<file path="config.mk">
export PLATFORM = asap7
export DESIGN_NAME = morse_keyer
export DESIGN_NICKNAME = d
export VERILOG_FILES = /design/src/rtl/morse_keyer_pkg.sv /design/src/rtl/morse_keyer_rom.sv /design/src/rtl/morse_keyer.sv
export SDC_FILE = /design/constraint.sdc
export NUM_CORES = 1
export LEC_CHECK = 0
export ABC_AREA = 1
export BUFFER_PORTS_ARGS = -buffer_cell BUFx2_ASAP7_75t_R
export CAP_MARGIN = 20
export CORE_UTILIZATION = 30
export CORNER = TC
export CTS_CLUSTER_DIAMETER = 50
export DETAILED_ROUTE_END_ITERATION = 16
export GPL_TIMING_DRIVEN = 0
export SETUP_SLACK_MARGIN = 5.0
export SLEW_MARGIN = 20
export SYNTH_ARGS = -nofsm -noshare
export SYNTH_HDL_FRONTEND = slang
export SYNTH_SLANG_ARGS = --single-unit
</file>
<file path="constraint.sdc">
# times in ps, capacitances in fF
create_clock -name clk -period 1030 [get_ports clk]
set_input_delay 51.5 -clock clk [delete_from_list [all_inputs] [get_ports clk]]
set_output_delay 51.5 -clock clk [all_outputs]
set_load 2 [all_outputs]
</file>
<file path="src/rtl/morse_keyer_pkg.sv">
// Shared Morse keyer types: FSM encodings, element/gap lengths in units, and the ROM entry layout.
// Unit lengths are stored as units-1 in the keyer's 2-bit unit counter.
package morse_keyer_pkg;

  localparam logic [1:0] ST_IDLE = 2'd0;
  localparam logic [1:0] ST_MARK = 2'd1;
  localparam logic [1:0] ST_GAP  = 2'd2;

  localparam int DOT_UNITS  = 1;
  localparam int DASH_UNITS = 3;
  localparam int ELEM_GAP   = 1;
  localparam int CHAR_GAP   = 3;
  localparam int WORD_EXTRA = 4;

  // pattern: 1 = dash, 0 = dot; first element sent is pattern[len-1]
  typedef struct packed {
    logic       valid;
    logic       is_space;
    logic [2:0] len;
    logic [4:0] pattern;
  } rom_entry_t;

  function automatic logic [1:0] units_m1(input int units);
    return 2'(units - 1);
  endfunction

  function automatic rom_entry_t sym(input logic [2:0] l, input logic [4:0] p);
    rom_entry_t e;
    e.valid    = 1'b1;
    e.is_space = 1'b0;
    e.len      = l;
    e.pattern  = p;
    return e;
  endfunction

endpackage

</file>
<file path="src/rtl/morse_keyer_rom.sv">
// Combinational ASCII to Morse lookup (A-Z case-folded, 0-9, space); zero latency, no backpressure.
// Any other code returns valid=0 so the keyer drops it.
module morse_keyer_rom
  import morse_keyer_pkg::*;
(
  input  logic [7:0] ascii,
  output rom_entry_t entry
);

  logic [7:0] folded;

  assign folded = (ascii >= 8'h61 && ascii <= 8'h7A) ? ascii - 8'h20 : ascii;

  always_comb begin
    entry = '0;
    case (folded)
      8'h20: begin
        entry.valid    = 1'b1;
        entry.is_space = 1'b1;
      end
      8'h41: entry = sym(3'd2, 5'b00001); // A .-
      8'h42: entry = sym(3'd4, 5'b01000); // B -...
      8'h43: entry = sym(3'd4, 5'b01010);
      8'h44: entry = sym(3'd3, 5'b00100);
      8'h45: entry = sym(3'd1, 5'b00000);
      8'h46: entry = sym(3'd4, 5'b00010);
      8'h47: entry = sym(3'd3, 5'b00110);
      8'h48: entry = sym(3'd4, 5'b00000);
      8'h49: entry = sym(3'd2, 5'b00000);
      8'h4A: entry = sym(3'd4, 5'b00111);
      8'h4B: entry = sym(3'd3, 5'b00101);
      8'h4C: entry = sym(3'd4, 5'b00100);
      8'h4D: entry = sym(3'd2, 5'b00011);
      8'h4E: entry = sym(3'd2, 5'b00010);
      8'h4F: entry = sym(3'd3, 5'b00111);
      8'h50: entry = sym(3'd4, 5'b00110);
      8'h51: entry = sym(3'd4, 5'b01101);
      8'h52: entry = sym(3'd3, 5'b00010);
      8'h53: entry = sym(3'd3, 5'b00000);
      8'h54: entry = sym(3'd1, 5'b00001);
      8'h55: entry = sym(3'd3, 5'b00001);
      8'h56: entry = sym(3'd4, 5'b00001);
      8'h57: entry = sym(3'd3, 5'b00011);
      8'h58: entry = sym(3'd4, 5'b01001);
      8'h59: entry = sym(3'd4, 5'b01011);
      8'h5A: entry = sym(3'd4, 5'b01100);
      8'h30: entry = sym(3'd5, 5'b11111); // 0 -----
      8'h31: entry = sym(3'd5, 5'b01111);
      8'h32: entry = sym(3'd5, 5'b00111);
      8'h33: entry = sym(3'd5, 5'b00011);
      8'h34: entry = sym(3'd5, 5'b00001);
      8'h35: entry = sym(3'd5, 5'b00000);
      8'h36: entry = sym(3'd5, 5'b10000);
      8'h37: entry = sym(3'd5, 5'b11000);
      8'h38: entry = sym(3'd5, 5'b11100);
      8'h39: entry = sym(3'd5, 5'b11110);
      default: entry = '0;
    endcase
  end

endmodule

</file>
<file path="src/rtl/morse_keyer.sv">
// ASCII to Morse on/off keying at DOT_CYCLES clocks per unit; key rises the cycle after a transfer.
// char_ready is low for the whole character (marks, gaps, trailing gap); abort/rst return to IDLE next cycle.
module morse_keyer
  import morse_keyer_pkg::*;
#(
  parameter int DOT_CYCLES = 2160000
) (
  input  logic       clk,
  input  logic       rst,
  input  logic [7:0] char_data,
  input  logic       char_valid,
  output logic       char_ready,
  input  logic       abort,
  output logic       key,
  output logic       busy
);

  localparam int CW = $clog2(DOT_CYCLES);
  localparam logic [CW-1:0] CYC_LAST = CW'(DOT_CYCLES - 1);

  logic [1:0]    state, state_n;
  logic [CW-1:0] cyc_cnt, cyc_cnt_n;
  logic [1:0]    unit_cnt, unit_cnt_n;
  logic [2:0]    elem_cnt, elem_cnt_n;
  logic [4:0]    shreg, shreg_n;
  logic [4:0]    aligned;
  logic          key_n;
  logic          take;
  logic          unit_wrap;
  logic          phase_end;
  rom_entry_t    rom;

  morse_keyer_rom u_rom (
    .ascii (char_data),
    .entry (rom)
  );

  assign char_ready = (state == ST_IDLE) & ~rst;
  assign busy       = (state != ST_IDLE);
  assign take       = char_valid & char_ready;
  assign unit_wrap  = (cyc_cnt == CYC_LAST);
  assign phase_end  = unit_wrap && (unit_cnt == 2'd0);
  // first element moved to bit 4 so the shift register always presents the next element at its MSB
  assign aligned    = rom.pattern << (3'd5 - rom.len);

  always_comb begin
    state_n    = state;
    unit_cnt_n = unit_cnt;
    elem_cnt_n = elem_cnt;
    shreg_n    = shreg;
    cyc_cnt_n  = (state == ST_IDLE || unit_wrap) ? '0 : cyc_cnt + 1'b1;

    if (state != ST_IDLE && unit_wrap && unit_cnt != 2'd0)
      unit_cnt_n = unit_cnt - 2'd1;

    case (state)
      ST_IDLE: begin
        if (take && rom.valid) begin
          if (rom.is_space) begin
            state_n    = ST_GAP;
            unit_cnt_n = units_m1(WORD_EXTRA);
            elem_cnt_n = 3'd0;
          end else begin
            state_n    = ST_MARK;
            unit_cnt_n = aligned[4] ? units_m1(DASH_UNITS) : units_m1(DOT_UNITS);
            elem_cnt_n = rom.len;
            shreg_n    = aligned << 1;
          end
        end
      end
      ST_MARK: begin
        if (phase_end) begin
          state_n    = ST_GAP;
          elem_cnt_n = elem_cnt - 3'd1;
          unit_cnt_n = (elem_cnt != 3'd1) ? units_m1(ELEM_GAP) : units_m1(CHAR_GAP);
        end
      end
      ST_GAP: begin
        if (phase_end) begin
          if (elem_cnt != 3'd0) begin
            state_n    = ST_MARK;
            unit_cnt_n = shreg[4] ? units_m1(DASH_UNITS) : units_m1(DOT_UNITS);
            shreg_n    = shreg << 1;
          end else begin
            state_n = ST_IDLE;
          end
        end
      end
      default: state_n = ST_IDLE;
    endcase

    // abort beats a same-cycle transfer: the character is discarded
    if (abort) begin
      state_n    = ST_IDLE;
      cyc_cnt_n  = '0;
      unit_cnt_n = 2'd0;
      elem_cnt_n = 3'd0;
      shreg_n    = 5'd0;
    end

    key_n = (state_n == ST_MARK);
  end

  always_ff @(posedge clk) begin
    if (rst) begin
      state    <= ST_IDLE;
      cyc_cnt  <= '0;
      unit_cnt <= 2'd0;
      elem_cnt <= 3'd0;
      shreg    <= 5'd0;
      key      <= 1'b0;
    end else begin
      state    <= state_n;
      cyc_cnt  <= cyc_cnt_n;
      unit_cnt <= unit_cnt_n;
      elem_cnt <= elem_cnt_n;
      shreg    <= shreg_n;
      key      <= key_n;
    end
  end

endmodule

</file>
==> results.sh, run 1 <==
export IMPL_status="finished clean"
export IMPL_ys_ff_latch=33
export IMPL_yosys_warnings=1
export IMPL_cts_max_path_buffers=2
export IMPL_hold_buffers=0
export IMPL_routedWlPerCell_um=1.50
export IMPL_synth_top_area_cell="DFFHQNx1"
export IMPL_grt_pass1_wl_mm=1.35
export IMPL_worstPathRequired_ps=1071
export IMPL_cts_tree="done"
export IMPL_path_class="in2reg"
export IMPL_routed_wl_m4_um=40
export IMPL_worstSkewPairLatency_ps=56
export IMPL_syn_inst=419
export IMPL_cp_max_fo=8
export IMPL_cts_sinks=33
export IMPL_critPathLaunchType="primary input"
export IMPL_cts_setup_buffers=0
export IMPL_first_iter_violations=42
export IMPL_avgSynthCellArea_um2=0.110
export IMPL_final_min_clock_period_ps=387
export IMPL_power_density_nw_per_um2=1590
export IMPL_tightestPinTransition_ps=98.5
export IMPL_overflow=0
export IMPL_grt_max_degree=11
export IMPL_setup_viol_count_final=0
export IMPL_wl_m2_um=363
export IMPL_fillers=704
export IMPL_yosys_top_cells_area="DFFHQNx1, NAND2x1, NOR2x1"
export IMPL_htree_levels=2
export IMPL_drive_gt1_share_pct=18.5
export IMPL_dp_cells=520
export IMPL_dieWidth_um=14.4
export IMPL_drc_errors=0
export IMPL_die_h_um=14.4
export IMPL_synth_fp_nets=431
export IMPL_final_nets=449
export IMPL_cp_end_kind="register"
export IMPL_io_buffers=11
export IMPL_path_clk_slew_ps=21
export IMPL_worst_clock_skew_ps=3.81
export IMPL_ys_types=28
export IMPL_rsz0062_at_grt="no"
export IMPL_start_util_pct=30.7
export IMPL_wl_m3_um=378
export IMPL_ant_nets=0
export IMPL_yosysSeqAreaShare_pct=20.9
export IMPL_avgViaCountPerCell=6.12
export IMPL_drv_cap=0
export IMPL_drv_slew=0
export IMPL_n_antenna_cell=0
export IMPL_place_congestion=0.524
export IMPL_vdd_ir_drop_max_mv=0.500
export IMPL_p_leak_nw=44.4
export IMPL_core_area_um2=150
export IMPL_grt_pass1_vias=2992
export IMPL_netlist_area_um2=45.9
export IMPL_area_growth_pct=9.17
export IMPL_crit_arrival_ps=428
export IMPL_fin_tns_setup_ps=0
export IMPL_drt_total_wl_um=790
export IMPL_io_pins=15
export IMPL_hold_path_class="in2reg"
export IMPL_grt_usage_pct=4.84
export IMPL_synth_top_area_share_pct=20.9
export IMPL_die_area_um2=207
export IMPL_vias=3224
export IMPL_fin_cells=527
export IMPL_cts_resized=0
export IMPL_relSlewSlack_pct=69.2
export IMPL_fmax_mhz=2580
export IMPL_hold_viol=0
export IMPL_std_cell_rows=45
export IMPL_post_route_period_util_pct=37.6
export IMPL_root_buffer="BUFx4"
export IMPL_dp_hpwl_um=661
export IMPL_numCtsBuffers=5
export IMPL_dr_pass1_iters=4
-- per-stage QoR --
step                worst slack (ps)  area, um^2  utilization [%]  total power, mW  hold WS [ps]
floorplan                        633        45.9                -           0.0526          63.5
global placement                 584        49.4             33.0           0.0548          64.9
detailed placement               582        49.4             33.0           0.0549          66.0
CTS                              641        50.2             33.5           0.0803          39.1
global route                     621        50.2             33.5           0.0821          41.1
finish                           643        50.2             33.5           0.0797          38.5
-- cell type report --
cell class                      instances  area, um^2  area share, %
Sequential cell                        33        9.62           19.2
Multi-Input combinational cell        305        31.8           63.4
Clock buffer                            6       0.714           1.42
Timing Repair Buffer                   11       0.802           1.60
Tap cell                               90        2.62           5.23
Inverter                               72        3.27           6.51
Clock inverter                          1      0.0729          0.145
Buffer                                  9        1.25           2.50
-- power breakdown --
group	switching [mW]	internal, mW	leakage, nW
sequential	0.000116	0.0379	7.21
clock	0.0132	0.0132	0.981
combinational	0.0100	0.00521	36.2
total	0.0233	0.0563	44.4
-- synth_stat cells --
| cell type | instances |
|---|---|
| BUFx2 | 4 |
| NOR3x1 | 8 |
| INVx4 | 1 |
| AOI21x1 | 25 |
| BUFx6f | 3 |
| OR3x1 | 3 |
| AND2x4 | 1 |
| AND3x1 | 36 |
| AND2x2 | 20 |
| NOR2x1 | 48 |
| INVx5 | 1 |
| INVx2 | 1 |
| OR2x2 | 5 |
| AND4x1 | 4 |
| DFFHQNx1 | 33 |
| INVx1 | 69 |
| OA21x2 | 14 |
| NAND3x1 | 20 |
| NOR2x2 | 7 |
| OAI21x1 | 23 |
| AND5x1 | 4 |
| OR4x1 | 1 |
| AOI211x1 | 6 |
| AOI22x1 | 1 |
| NAND2x2 | 4 |
| AO21x1 | 11 |
| BUFx12f | 2 |
| NAND2x1 | 64 |
-- cells by family after synthesis --
logic type	after synthesis	synth area share, %
buffers and inverters	81	9.84
AND/OR/NAND/NOR	225	49.2
AO/OA/AOI/OAI	80	20.0
flip-flops	33	20.9
-- layer usage --
layer | vias up | track usage [%] | share of wire (%)
M1 | 1386 | - | -
M4 | 9 | 0.914 | 5.1
M3 | 104 | 9.50 | 48
M2 | 1725 | 12.0 | 46
M5 | 0 | 1.01 | 1.1
M6 | 0 | 0 | 0
M7 | - | 0 | 0
-- critical path: stages --
cell	delay (ps)
BUFx2	27
NOR2x1	26
NOR2x1	16
AOI21x1	13
AOI21x1	48
NOR2x2	49
NAND2x2	28
OAI21x1	18
NOR2x2	24
NAND2x1	14
OAI21x1	33
NAND2x2	28
OR2x2	31
AOI21x1	11
-- worst paths after layout --
path                                   start          end  slack [ps]  cells past startpoint
worst max-delay path            char_data[2]  elem_cnt[2]         643                     14
worst min-delay path                   abort  elem_cnt[1]          39                      4
worst max register to register    cyc_cnt[0]  cyc_cnt[19]         644                     11
worst min register to register    cyc_cnt[1]   cyc_cnt[1]          66                      2
-- state kept, by name, summed over array words and instances (netlist names) --
signal and count:
cyc_cnt 22, elem_cnt 3, key 1, shreg 4, state 1, unit_cnt 2
-- placed cells by master (no fill, tap or decap), types with 3 or more instances in the layout --
cell      instances
INVx1            69
NAND2x1          64
NOR2x1           48
AND3x1           36
DFFHQNx1         33
AOI21x1          25
OAI21x1          23
AND2x2           20
NAND3x1          20
BUFx2            15
OA21x2           14
AO21x1           11
NOR3x1            8
NOR2x2            7
AOI211x1          6
OR2x2             5
BUFx4             5
AND4x1            4
AND5x1            4
NAND2x2           4
BUFx6f            3
OR3x1             3
Note: power is estimated with default switching activity, not from simulation.
==> run 2, diff against run 1 <==
Clock period 1030 ps to 370 ps, I/O delays scaled along.
==> run 2 against run 1 <==
Effect of this change: combinational power grew to 2.9 times the previous value; clock skew is essentially flat; non-clock buffer count increased by 10; critical path depth fell by 3; worst setup slack got worse by 620 ps; largest cell class unchanged; register-to-register slack worse by 620 ps; die area is the same; sequential power grew to 2.8 times the previous value; sequential share of layout area decreased by 0.37 points; power rose to 2.8 times the previous value.
==> results.sh, run 2 (synthesis results as in run 1) <==
export IMPL_status="finished clean"
export IMPL_grt_pass1_wl_mm=1.36
export IMPL_path_class="reg2reg"
export IMPL_drive_gt1_share_pct=20.8
export IMPL_layout_common_cells="INVx1, NAND2x1, NOR2x1, AND3x1, DFFHQNx1"
export IMPL_io_pins=15
export IMPL_core_area_um2=150
export IMPL_final_area_um2=51.1
export IMPL_cp_max_fo=5
export IMPL_cts_max_path_buffers=2
export IMPL_place_area_um2=49.4
export IMPL_grt_pass1_vias=3023
export IMPL_switching_share_pct=29.3
export IMPL_wl_m2_um=359
export IMPL_place_congestion=0.524
export IMPL_die_h_um=14.4
export IMPL_tightestPinTransition_ps=92.6
export IMPL_final_min_clock_period_ps=346
export IMPL_r2r_start="cyc_cnt[1]"
export IMPL_startpoint="cyc_cnt[1]"
export IMPL_dr_pass1_iters=3
export IMPL_cp_end_kind="register"
export IMPL_worstSkewPairLatency_ps=56
export IMPL_routedWlPerCell_um=1.49
export IMPL_root_buffer="BUFx4"
export IMPL_n_antenna_cell=0
export IMPL_dieWidth_um=14.4
export IMPL_drc_errors=0
export IMPL_ant_nets=0
export IMPL_path_clk_slew_ps=21
export IMPL_overflow=0
export IMPL_vdd_ir_drop_max_mv=1.40
export IMPL_hold_path_startpoint="abort"
export IMPL_first_iter_violations=45
export IMPL_drv_cap=0
export IMPL_p_int_uw=158
export IMPL_relSlewSlack_pct=71.1
export IMPL_std_cell_rows=45
export IMPL_cts_tree="done"
export IMPL_drt_total_wl_um=800
export IMPL_regMostFlops="cyc_cnt"
export IMPL_power_density_nw_per_um2=4360
export IMPL_pwr_share_comb_pct=19.7
export IMPL_final_common_cell="INVx1"
export IMPL_worst_clock_skew_ps=3.80
export IMPL_crit_arrival_ps=398
export IMPL_area_growth_pct=11.3
export IMPL_grt_max_degree=11
export IMPL_top_usage_layer="M2"
export IMPL_top_regs="cyc_cnt: 22 flops, shreg: 4 flops, elem_cnt: 3 flops"
export IMPL_drv_slew=0
export IMPL_htree_levels=2
export IMPL_layout_setup_ws_ps=24.2
export IMPL_p_clk_share_pct=33.0
export IMPL_switching_power_uw=65.3
export IMPL_cts_sinks=33
export IMPL_hold_viol=0
export IMPL_largest_register_ffs=22
export IMPL_m4_usage_pct=0.914
export IMPL_seqPwrFrac_pct=47.4
export IMPL_hold_buffers=0
export IMPL_setup_viol_count_final=0
export IMPL_dp_hpwl_um=661
export IMPL_avgViaCountPerCell=6.08
export IMPL_grt_use_m3_pct=9.62
export IMPL_die_area_um2=207
export IMPL_critPathLaunchType="register"
export IMPL_vias=3267
export IMPL_final_nets=459
export IMPL_post_place_ws_ps=-44.9
export IMPL_routed_wl_m4_um=45
export IMPL_wl_m3_um=385
export IMPL_hold_path_class="in2reg"
export IMPL_worstPathRequired_ps=422
export IMPL_grt_usage_pct=4.87
export IMPL_start_util_pct=30.7
export IMPL_rsz0062_at_grt="no"
export IMPL_fmax_mhz=2890
export IMPL_m2_usage_pct=12.0
export IMPL_post_route_period_util_pct=93.5
export IMPL_p_leak_nw=46.2
export IMPL_io_buffers=11
export IMPL_numCtsBuffers=5
export IMPL_rrSetupSlack_ps=24
-- run 2: cell count changes in the layout (fill, tap and decap cells not counted) --
cell | previous run | this run
NOR2x1 | 48 | 47
NAND2x2 | 4 | 5
NOR2x2 | 7 | 8
NAND2x1 | 64 | 63
BUFx3 | 0 | 10
-- run 2: path summary, 6_finish.rpt --
check	to	depth (start not counted)
max	cyc_cnt[19]	11
min reg2reg	cyc_cnt[1]	2
min	elem_cnt[1]	4
max reg2reg	cyc_cnt[19]	11
-- run 2: metrics by stage --
step	setup TNS (ps)	power (mW)	std cells	hold WS, ps	util (%)
floorplan	0	0.146	419	43.5	-
global placement	-382	0.153	520	64.9	33.0
detailed placement	-423	0.153	520	66.0	33.0
CTS	0	0.223	532	6.10	33.8
global route	0	0.230	537	8.06	34.2
finish	0	0.223	537	6.11	34.2
-- run 2: final cells by class --
type / instances / area [um^2]
fillers: 709 / 98.4
repair buffers: 21 / 1.68
well taps: 90 / 2.62
multi-input cells: 305 / 31.9
plain buffers: 9 / 1.25
flip-flops and latches: 33 / 9.62
clock inverters: 1 / 0.0729
clock buffers: 6 / 0.714
inverters: 72 / 3.27
-- run 2: timing repair --
action / 4_1_cts / 5_1_grt
pin swaps: 4 / 4
gates resized for setup: 0 / 2
endpoints found under the setup margin: 6 / 11
setup buffers: 5 / 5
-- run 2: power groups by stage --
| stage | Sequential (mW) | Clock (mW) | Combinational, mW |
|---|---|---|---|
| global placement | 0.110 | 0 | 0.0423 |
| CTS | 0.106 | 0.0751 | 0.0427 |
| global route | 0.106 | 0.0781 | 0.0462 |
| floorplan | 0.110 | 0 | 0.0363 |
| detailed placement | 0.110 | 0 | 0.0426 |
| finish | 0.106 | 0.0736 | 0.0439 |
-- run 2: worst max-delay path, cell delays in order, from the launching register on --
cell and delay [ps]:
DFFHQNx1 61, NOR2x1 23, AND3x1 27, NAND2x2 22, NOR3x1 20, NAND3x1 29, NOR3x1 28, NAND3x1 27
NOR3x1 31, NAND2x1 28, NOR2x1 19, OA21x2 26
-- run 2: routing by layer --
layer	vias to the layer above	part of all wire [%]
M4	10	5.6
M1	1406	-
M2	1751	45
M5	0	1.1
M7	-	0
M6	0	0
M3	100	48
